`src/rtl/mem_access_unit_pkg.sv`:
```
// Shared definitions for the multi-cycle RISC-V core and its byte-serial
// load/store unit: opcodes, control states, memory width decode.
package mem_access_unit_pkg;

   typedef enum logic [6:0] {
      OP_LOAD   = 7'b0000011,
      OP_STORE  = 7'b0100011,
      OP_IMM    = 7'b0010011,
      OP_OP     = 7'b0110011,
      OP_BRANCH = 7'b1100011,
      OP_JAL    = 7'b1101111,
      OP_JALR   = 7'b1100111,
      OP_LUI    = 7'b0110111,
      OP_AUIPC  = 7'b0010111
   } OpCode;

   typedef enum logic [3:0] {
      FETCH,
      DECODE,
      EXECUTE,
      READ_MEMORY,
      WRITE_MEMORY,
      WRITEBACK
   } ControlState;

   // funct3 encoding of the load/store width
   typedef enum logic [2:0] {
      MW_B  = 3'b000,
      MW_H  = 3'b001,
      MW_W  = 3'b010,
      MW_BU = 3'b100,
      MW_HU = 3'b101
   } MemWidth;

   typedef enum logic [1:0] {
      IDLE,
      ACCESS,
      DONE
   } LsuState;

   function automatic logic [2:0] width_bytes(MemWidth w);
      case (w)
         MW_B, MW_BU: return 3'd1;
         MW_H, MW_HU: return 3'd2;
         default:     return 3'd4;
      endcase
   endfunction

   // Unsigned widths only make sense for loads.
   function automatic logic width_legal(logic [2:0] f3, logic store);
      case (f3)
         3'b000, 3'b001, 3'b010: return 1'b1;
         3'b100, 3'b101:         return !store;
         default:                return 1'b0;
      endcase
   endfunction

endpackage

```
`src/rtl/mem_access_unit_load_extend.sv`:
```
// Sign/zero extension of an assembled little-endian load value.
module load_extend
   import mem_access_unit_pkg::*;
(
   input  logic [31:0] value,
   input  MemWidth     width,
   output logic [31:0] result
);

   // select the extension by load width
   always_comb begin
      result = value;
      case (width)
         MW_B:    result = {{24{value[7]}}, value[7:0]};
         MW_H:    result = {{16{value[15]}}, value[15:0]};
         MW_BU:   result = {24'h000000, value[7:0]};
         MW_HU:   result = {16'h0000, value[15:0]};
         default: result = value;
      endcase
   end

endmodule

```
`src/rtl/mem_access_unit.sv`:
```
// Byte-serial load/store unit: one byte per clock over an 8-bit memory port.
// Handshake: start (with is_store/funct3/addr/wdata) is taken only in IDLE;
// busy is high exactly while bytes move; done pulses one cycle at the end,
// with err when the width encoding was illegal. rdata holds until the next
// accepted start.
module mem_access_unit
   import mem_access_unit_pkg::*;
(
   input  logic        clk,
   input  logic        rst,
   input  logic        start,
   input  logic        is_store,
   input  logic [2:0]  funct3,
   input  logic [31:0] addr,
   input  logic [31:0] wdata,
   output logic        busy,
   output logic        done,
   output logic        err,
   output logic [31:0] rdata,
   output logic [31:0] mem_addr,
   output logic        mem_we,
   output logic [7:0]  mem_wdata,
   input  logic [7:0]  mem_rdata
);

   LsuState     state_q, state_d;
   logic [31:0] addr_q, wdata_q, asm_q, asm_d, ext_val, rdata_q;
   MemWidth     width_q;
   logic        store_q, err_q;
   logic [1:0]  idx_q, last_q;
   logic [2:0]  last_w;
   logic        accept, req_legal, at_last;

   assign req_legal = width_legal(funct3, is_store);
   assign accept    = (state_q == IDLE) && start;
   assign at_last   = (idx_q == last_q);
   assign last_w    = width_bytes(MemWidth'(funct3)) - 3'd1;

   // state register
   always_ff @(posedge clk) begin
      if (rst) state_q <= IDLE;
      else     state_q <= state_d;
   end

   // next-state logic
   always_comb begin
      state_d = state_q;
      case (state_q)
         IDLE:    if (start) state_d = req_legal ? ACCESS : DONE;
         ACCESS:  if (at_last) state_d = DONE;
         DONE:    state_d = IDLE;
         default: state_d = IDLE;
      endcase
   end

   // merge the incoming byte so the last byte can be extended in the same cycle
   always_comb begin
      asm_d = asm_q;
      asm_d[8*idx_q +: 8] = mem_rdata;
   end

   load_extend u_load_extend (
      .value  (asm_d),
      .width  (width_q),
      .result (ext_val)
   );

   // request capture, byte sequencing and load assembly
   always_ff @(posedge clk) begin
      if (rst) begin
         addr_q  <= '0;
         wdata_q <= '0;
         width_q <= MW_B;
         store_q <= 1'b0;
         err_q   <= 1'b0;
         idx_q   <= '0;
         last_q  <= '0;
         asm_q   <= '0;
         rdata_q <= '0;
      end else if (accept) begin
         addr_q  <= addr;
         wdata_q <= wdata;
         width_q <= MemWidth'(funct3);
         store_q <= is_store;
         err_q   <= !req_legal;
         idx_q   <= '0;
         last_q  <= last_w[1:0];
         asm_q   <= '0;
         if (!req_legal) rdata_q <= '0;
      end else if (state_q == ACCESS) begin
         if (!store_q) asm_q <= asm_d;
         if (at_last) begin
            if (!store_q) rdata_q <= ext_val;
         end else begin
            idx_q <= idx_q + 2'd1;
         end
      end
   end

   // status and memory port; the port is quiet outside ACCESS
   always_comb begin
      busy      = (state_q == ACCESS);
      done      = (state_q == DONE);
      err       = (state_q == DONE) && err_q;
      rdata     = rdata_q;
      mem_addr  = '0;
      mem_we    = 1'b0;
      mem_wdata = '0;
      if (state_q == ACCESS) begin
         mem_addr = addr_q + {30'd0, idx_q};
         if (store_q) begin
            mem_we    = 1'b1;
            mem_wdata = wdata_q[8*idx_q +: 8];
         end
      end
   end

endmodule

```
`config.mk`:
```
export PLATFORM = asap7
export DESIGN_NAME = mem_access_unit
export DESIGN_NICKNAME = d
export VERILOG_FILES = /design/src/rtl/mem_access_unit_pkg.sv /design/src/rtl/mem_access_unit_load_extend.sv /design/src/rtl/mem_access_unit.sv
export SDC_FILE = /design/constraint.sdc
export NUM_CORES = 1
export LEC_CHECK = 0
export ABC_AREA = 1
export BUFFER_PORTS_ARGS = -buffer_cell BUFx4_ASAP7_75t_R
export CAP_MARGIN = 20
export CORE_MARGIN = 1
export CORE_UTILIZATION = 45
export CORNER = TC
export DETAILED_ROUTE_END_ITERATION = 8
export PLACE_DENSITY = 0.7
export SETUP_SLACK_MARGIN = 20.0
export SLEW_MARGIN = 15
export SYNTH_ARGS = -nofsm -noshare
export SYNTH_HDL_FRONTEND = slang
export SYNTH_SLANG_ARGS = --single-unit
```
`constraint.sdc`:
```
# times in ps, capacitances in fF
create_clock -name clk -period 360 [get_ports clk]
set_clock_uncertainty 10 [all_clocks]
set_input_delay 54 -clock clk [delete_from_list [all_inputs] [get_ports clk]]
set_output_delay 54 -clock clk [all_outputs]
set_load 1 [all_outputs]
```
==> metrics.csv, run 1 <==
metric;value;unit
run_status;finished, violations left;
failed_checks;negative setup slack;
final_area;152;um2
post-dp-hpwl;1.88;mm
end_kind;primary output;
setup_viol_count_final;38;
numClockSinks;138;
required;296;ps
wl_per_cell;1.98;um
yosys_warnings;1;
fin_ws;-80.8;ps
routed_wl;2.67;mm
worstHoldPathType;input port to flip-flop;
syn2layout_area_growth;32.5;%
grt_overflow;0;
yosysTopAreaCell;DFFHQNx1;
synth-seq-cells;138;
clk_pin_slew;17;ps
initialDrtViolationCount;139;
grt_pass1_wl;4.13;mm
cts_tree;done;
num_vias;8997;
critPathMaxFanout;4;
io_buffers;154;
ys_top_cells_by_area;DFFHQNx1 (35%), OA21x2 (12%), NAND2x1 (10%);
cap_violations;0;
p_per_area;8370;nW/um2
fmax;2270;MHz
initial_utilization;46.0;%
cp-start-kind;flip-flop;
grt_pass1_vias;8240;
fill_cells;1329;
io_pins;155;
synthesis.area;115;um2
clk_latency;87;ps
grt.total_usage;9.94;%
synth_top_cell_area_share;35.1;%
drv_slew;0;
ys_seq_area_share;35.1;%
gp_congestion;0.564;
reg2reg_slack;27;ps
max_slew_margin;44.6;%
drc;0;
core;249;um2
dpl_cell_area;133;um2
synth_nets;1035;
finalHoldViolations;0;
dp_slack;1.59;ps
power;1270;uW
cts_buffers;17;
fin_crit;441;ps
row_count;58;
cts_buffer_depth;2;
critPathArrivalTime;377;ps
wl_m2;1.07;mm
drive_gt1_share;45.1;%
firstDrtPassIters;4;
fin_nets;1303;
grt_start_max_net_pins;50;
most-common-layout-cells;OA21x2 (138), DFFHQNx1 (138), NAND2x1 (130), BUFx4 (116), INVx1 (109);
worst_ir_drop_vdd;4.96;mV
synth_area_per_cell;0.120;um2
routed-wl-m4;238;um
path_class;flip-flop to primary output;
tightest_slew;177;ps
m3RoutedLength;1.28;mm
n_antenna_cell;0;
die_area;323;um2
grt_setup_unrepaired;yes;
ys_types;28;
fp.dieW;18.0;um
die_h;18.0;um
final_antenna_net_count;0;
min_period_over_period;122;%
postSynthCellCount;955;
root_buffer;BUFx4;
leakagePower;0.154;uW
viasPerCell;6.65;
cts-htree-levels;4;
==> where the power goes <==
group          leakage, uW  internal [uW]  switching [uW]
Combinational        0.115            123             121
Sequential          0.0308            496            22.9
Clock              0.00853            284             223
Total                0.154            903             367
==> state kept, by name, summed over array words and instances, names as in the netlist <==
name / cells
rdata: 32
idx_q: 2
state_q: 2
err_q: 1
width_q: 3
last_q: 1
wdata_q: 32
store_q: 1
asm_q: 32
addr_q: 32
==> metal layers <==
metal	part of all wire, %	GRT usage [%]	vias to the layer above
M7	0	0	-
M6	0	0	0
M5	3.0	2.23	0
M4	8.9	3.74	108
M3	48	19.3	464
M2	40	23.4	4770
M1	-	-	3655
==> critical path: stages, from the launching register on <==
cell and delay (ps):
DFFHQNx1 67, INVx5 12, NAND2x2 14, FAx1 23, BUFx3 31, NAND3x2 29
BUFx3 28, NOR2x2 11, BUFx3 23, AOI21x1 11, OA21x2 27, BUFx6f 16
==> layout make-up <==
| type | count | area, um2 | share of cell area (%) |
|---|---|---|---|
| tap | 116 | 3.38 | 2.23 |
| inverter | 118 | 5.44 | 3.58 |
| timing repair buffer | 303 | 29.8 | 19.6 |
| multi-input combinational | 644 | 66.1 | 43.5 |
| sequential | 138 | 40.2 | 26.5 |
| clock inverter | 12 | 2.41 | 1.58 |
| clock buffer | 20 | 4.45 | 2.93 |
| timing repair inverter | 1 | 0.0875 | 0.0576 |
==> cell usage after synthesis, drive strengths merged <==
library cell and n:
AOI21 63, OAI21 47, XOR2 6, AO21 38, AO221 1, OAI22 1, AND2 18, NAND3 5
DFFHQN 138, BUF 55, OA21 138, OR3 11, FA 1, OA211 23, AO22 17, INV 118
NOR3 4, NAND2 140, NOR2 101, AND3 30
==> kinds of logic (layout without fill, tap and decap cells) <==
family,Yosys count,count (layout),synth area share [%]
buffers and inverters,173,454,8.57
AO/OA/AOI/OAI,328,328,30.9
flip-flops,138,138,35.1
XOR/XNOR,6,6,0.839
AND/OR/NAND/NOR,309,309,24.4
adder cells (fa/ha/maj),1,1,0.178
==> path summary, 6_finish.rpt <==
kind	from	end	cells after the start
setup / recovery	idx_q[0]	mem_addr[10]	11
hold / removal	wdata[1]	wdata_q[1]	3
setup reg to reg	idx_q[0]	rdata[19]	13
hold reg to reg	err_q	err_q	1
==> per-stage QoR <==
step / utilization, % / TNS, ps / hold WS, ps / cells
2_1_floorplan: - / -1.75 / 40.0 / 955
3_3_place_gp: 53.3 / 0 / 40.8 / 1208
3_5_place_dp: 53.3 / 0 / 41.5 / 1208
4_1_cts: 59.7 / -1993 / 0.627 / 1330
5_1_grt: 60.9 / -2632 / 0.0445 / 1352
6_report: 60.9 / -2057 / 3.67 / 1352
==> what timing repair did <==
item                                   CTS  global route
gates cloned                             1             1
setup endpoints to repair               41            65
resized for setup                       83            28
setup buffers                           13             6
hold buffers                            76            15
endpoints found under the hold margin   75            15
pin swaps                               42            25
Power figures use the tool's default switching activity.
==> run 2: changes to the inputs <==
PLACE_DENSITY = 0.68   (was 0.7)
clock period = 550 ps   (was 360 ps; I/O delays follow)
==> run 2 against run 1 <==
Effect of this change:
- the run now ends clean
- largest power group unchanged
- sequential power down 34%
- first-iteration DRC count up 5.0%
- global-route usage shrank 0.24 points
- combinational power decreased by 43%
- count of clock-buffer cells in the layout down 3
==> metrics.csv, run 2 (same netlist as run 1, synthesis figures left out) <==
metric;value;unit;change
grt_pass1_wl;4.01;mm;-3.0%
required;458;ps;+162 ps
root_buffer;BUFx4;;
cts_buffers;17;;unchanged
drive_gt1_share;36.3;%;-8.8 points
fin_crit;507;ps;
worst_ir_drop_vdd;2.14;mV;-57%
fin_setup_tns;0;ps;+2057 ps
io_pins;155;;unchanged
cp-start-kind;flip-flop;;
fin_nets;1166;;-11%
holdPathStages;2;;-1
final_antenna_net_count;0;;unchanged
gp_congestion;0.554;;-1.8%
io_buffers;154;;unchanged
worstHoldStart;wdata[20];;
fp.dieW;18.0;um;unchanged
drv_slew;0;;unchanged
die_area;323;um2;unchanged
num_vias;8447;;-6.1%
viasPerCell;6.95;;+4.5%
leakagePower;0.129;uW;-16%
hold_buffers;0;;-100%
setup_viol_count_final;0;;-100%
multi_input_comb_area;64.7;um2;-2.1%
r2r-end;asm_q[25];;
dp_slack;75.5;ps;+73.9 ps
die_h;18.0;um;unchanged
seqCellArea;40.3;um2;about the same
firstDrtPassIters;5;;+1
tightest_slew;206;ps;+28.5 ps
fin_cells;1215;;-10%
most-common-layout-cells;BUFx4 (155), OA21x2 (138), DFFHQNx1 (136), NAND2x1 (134), INVx1 (111);;
syn2layout_area_growth;19.6;%;
clk_latency;85;ps;-2 ps
place_inst;1181;;-2.2%
grt_overflow;0;;unchanged
r2r-start;state_q[1];;
rr_worst_depth;5;;-8
max_slew_margin;35.7;%;-8.9 points
post-route-util;55.0;%;-5.9 points
row_count;58;;unchanged
critPathMaxFanout;6;;+2
cts-htree-levels;4;;unchanged
cts_buffer_depth;2;;unchanged
numClockSinks;138;;unchanged
critPathArrivalTime;415;ps;+38 ps
path_class;flip-flop to primary output;;
fill_cells;1369;;+3.0%
run_status;finished, final reports clean;;
worstHoldPathType;input port to flip-flop;;
clk_pin_slew;21;ps;+4 ps
p_per_area;5690;nW/um2;-32%
grt_setup_unrepaired;no;;
end_kind;primary output;;
reg2reg_slack;134;ps;+107 ps
grt_pass1_vias;7775;;-5.6%
finalHoldViolations;0;;unchanged
cap_violations;0;;unchanged
n_antenna_cell;0;;unchanged
fin_ws;42.7;ps;+123 ps
grt_start_max_net_pins;42;;-16%
post-dp-hpwl;1.87;mm;-0.58%
fmax;1970;MHz;
initial_utilization;46.0;%;unchanged
wl_per_cell;2.10;um;+6.3%
initialDrtViolationCount;146;;+5.0%
core;249;um2;unchanged
min_period_over_period;92.2;%;
layout_commonest_cell;BUFx4;;
drc;0;;unchanged
grt.total_usage;9.70;%;-0.24 points
min_to;wdata_q[20];;
cts_tree;done;;
routed_wl;2.55;mm;-4.5%
-- run 2: worst max-delay path by stage --
stage | startpoint | to | slack [ps] | cells past startpoint
floorplan | idx_q[0] | mem_addr[21] | 150 | 12
global placement | idx_q[0] | mem_addr[21] | 81 | 12
detailed placement | idx_q[0] | mem_addr[13] | 75 | 11
CTS | idx_q[0] | mem_addr[13] | 29 | 11
global route | idx_q[0] | mem_addr[24] | 22 | 10
finish | idx_q[0] | mem_addr[24] | 43 | 10
-- run 2: metrics by stage --
step / instance area (um2) / hold WS [ps] / total power [uW]
global route: 137 / 7.64 / 802
CTS: 137 / 12.3 / 785
floorplan: 115 / 40.0 / 457
finish: 137 / 13.8 / 781
global placement: 130 / 41.2 / 489
detailed placement: 130 / 41.6 / 489
-- run 2: power breakdown --
group          internal, uW  switching (uW)
combinational          65.9            72.0
clock                   148             154
sequential              324            16.2
-- run 2: critical path, cell delays in order, from the launching register on --
cell	delay, ps
DFFHQNx2	67
INVx5	13
NAND2x1	19
FAx1	26
BUFx3	30
NAND3x1	38
NOR2x1	46
NAND3x1	28
AND2x2	25
NOR2x1	10
BUFx4	26
-- run 2: layer usage --
metal	vias up	routed length, um	global-route usage, %
M3	431	1170	18.0
M2	4536	1100	24.1
M6	0	0	0
M5	0	69	2.04
M1	3384	-	-
M4	96	218	3.37
M7	-	0	0
-- run 2: final cells by class --
type | count | area share, %
Tap cell | 116 | 2.47
Sequential cell | 138 | 29.4
Timing Repair Buffer | 167 | 12.4
Clock buffer | 17 | 2.46
Inverter | 118 | 3.91
Multi-Input combinational cell | 644 | 47.2
Clock inverter | 15 | 2.26
-- run 2: timing repair --
| action | CTS | global route |
|---|---|---|
| gates resized for setup | 2 | 3 |
| setup buffers | 2 | 0 |
| endpoints found under the hold margin | 0 | 0 |
| pin swaps | 1 | 1 |
| setup endpoints to repair | 8 | 7 |
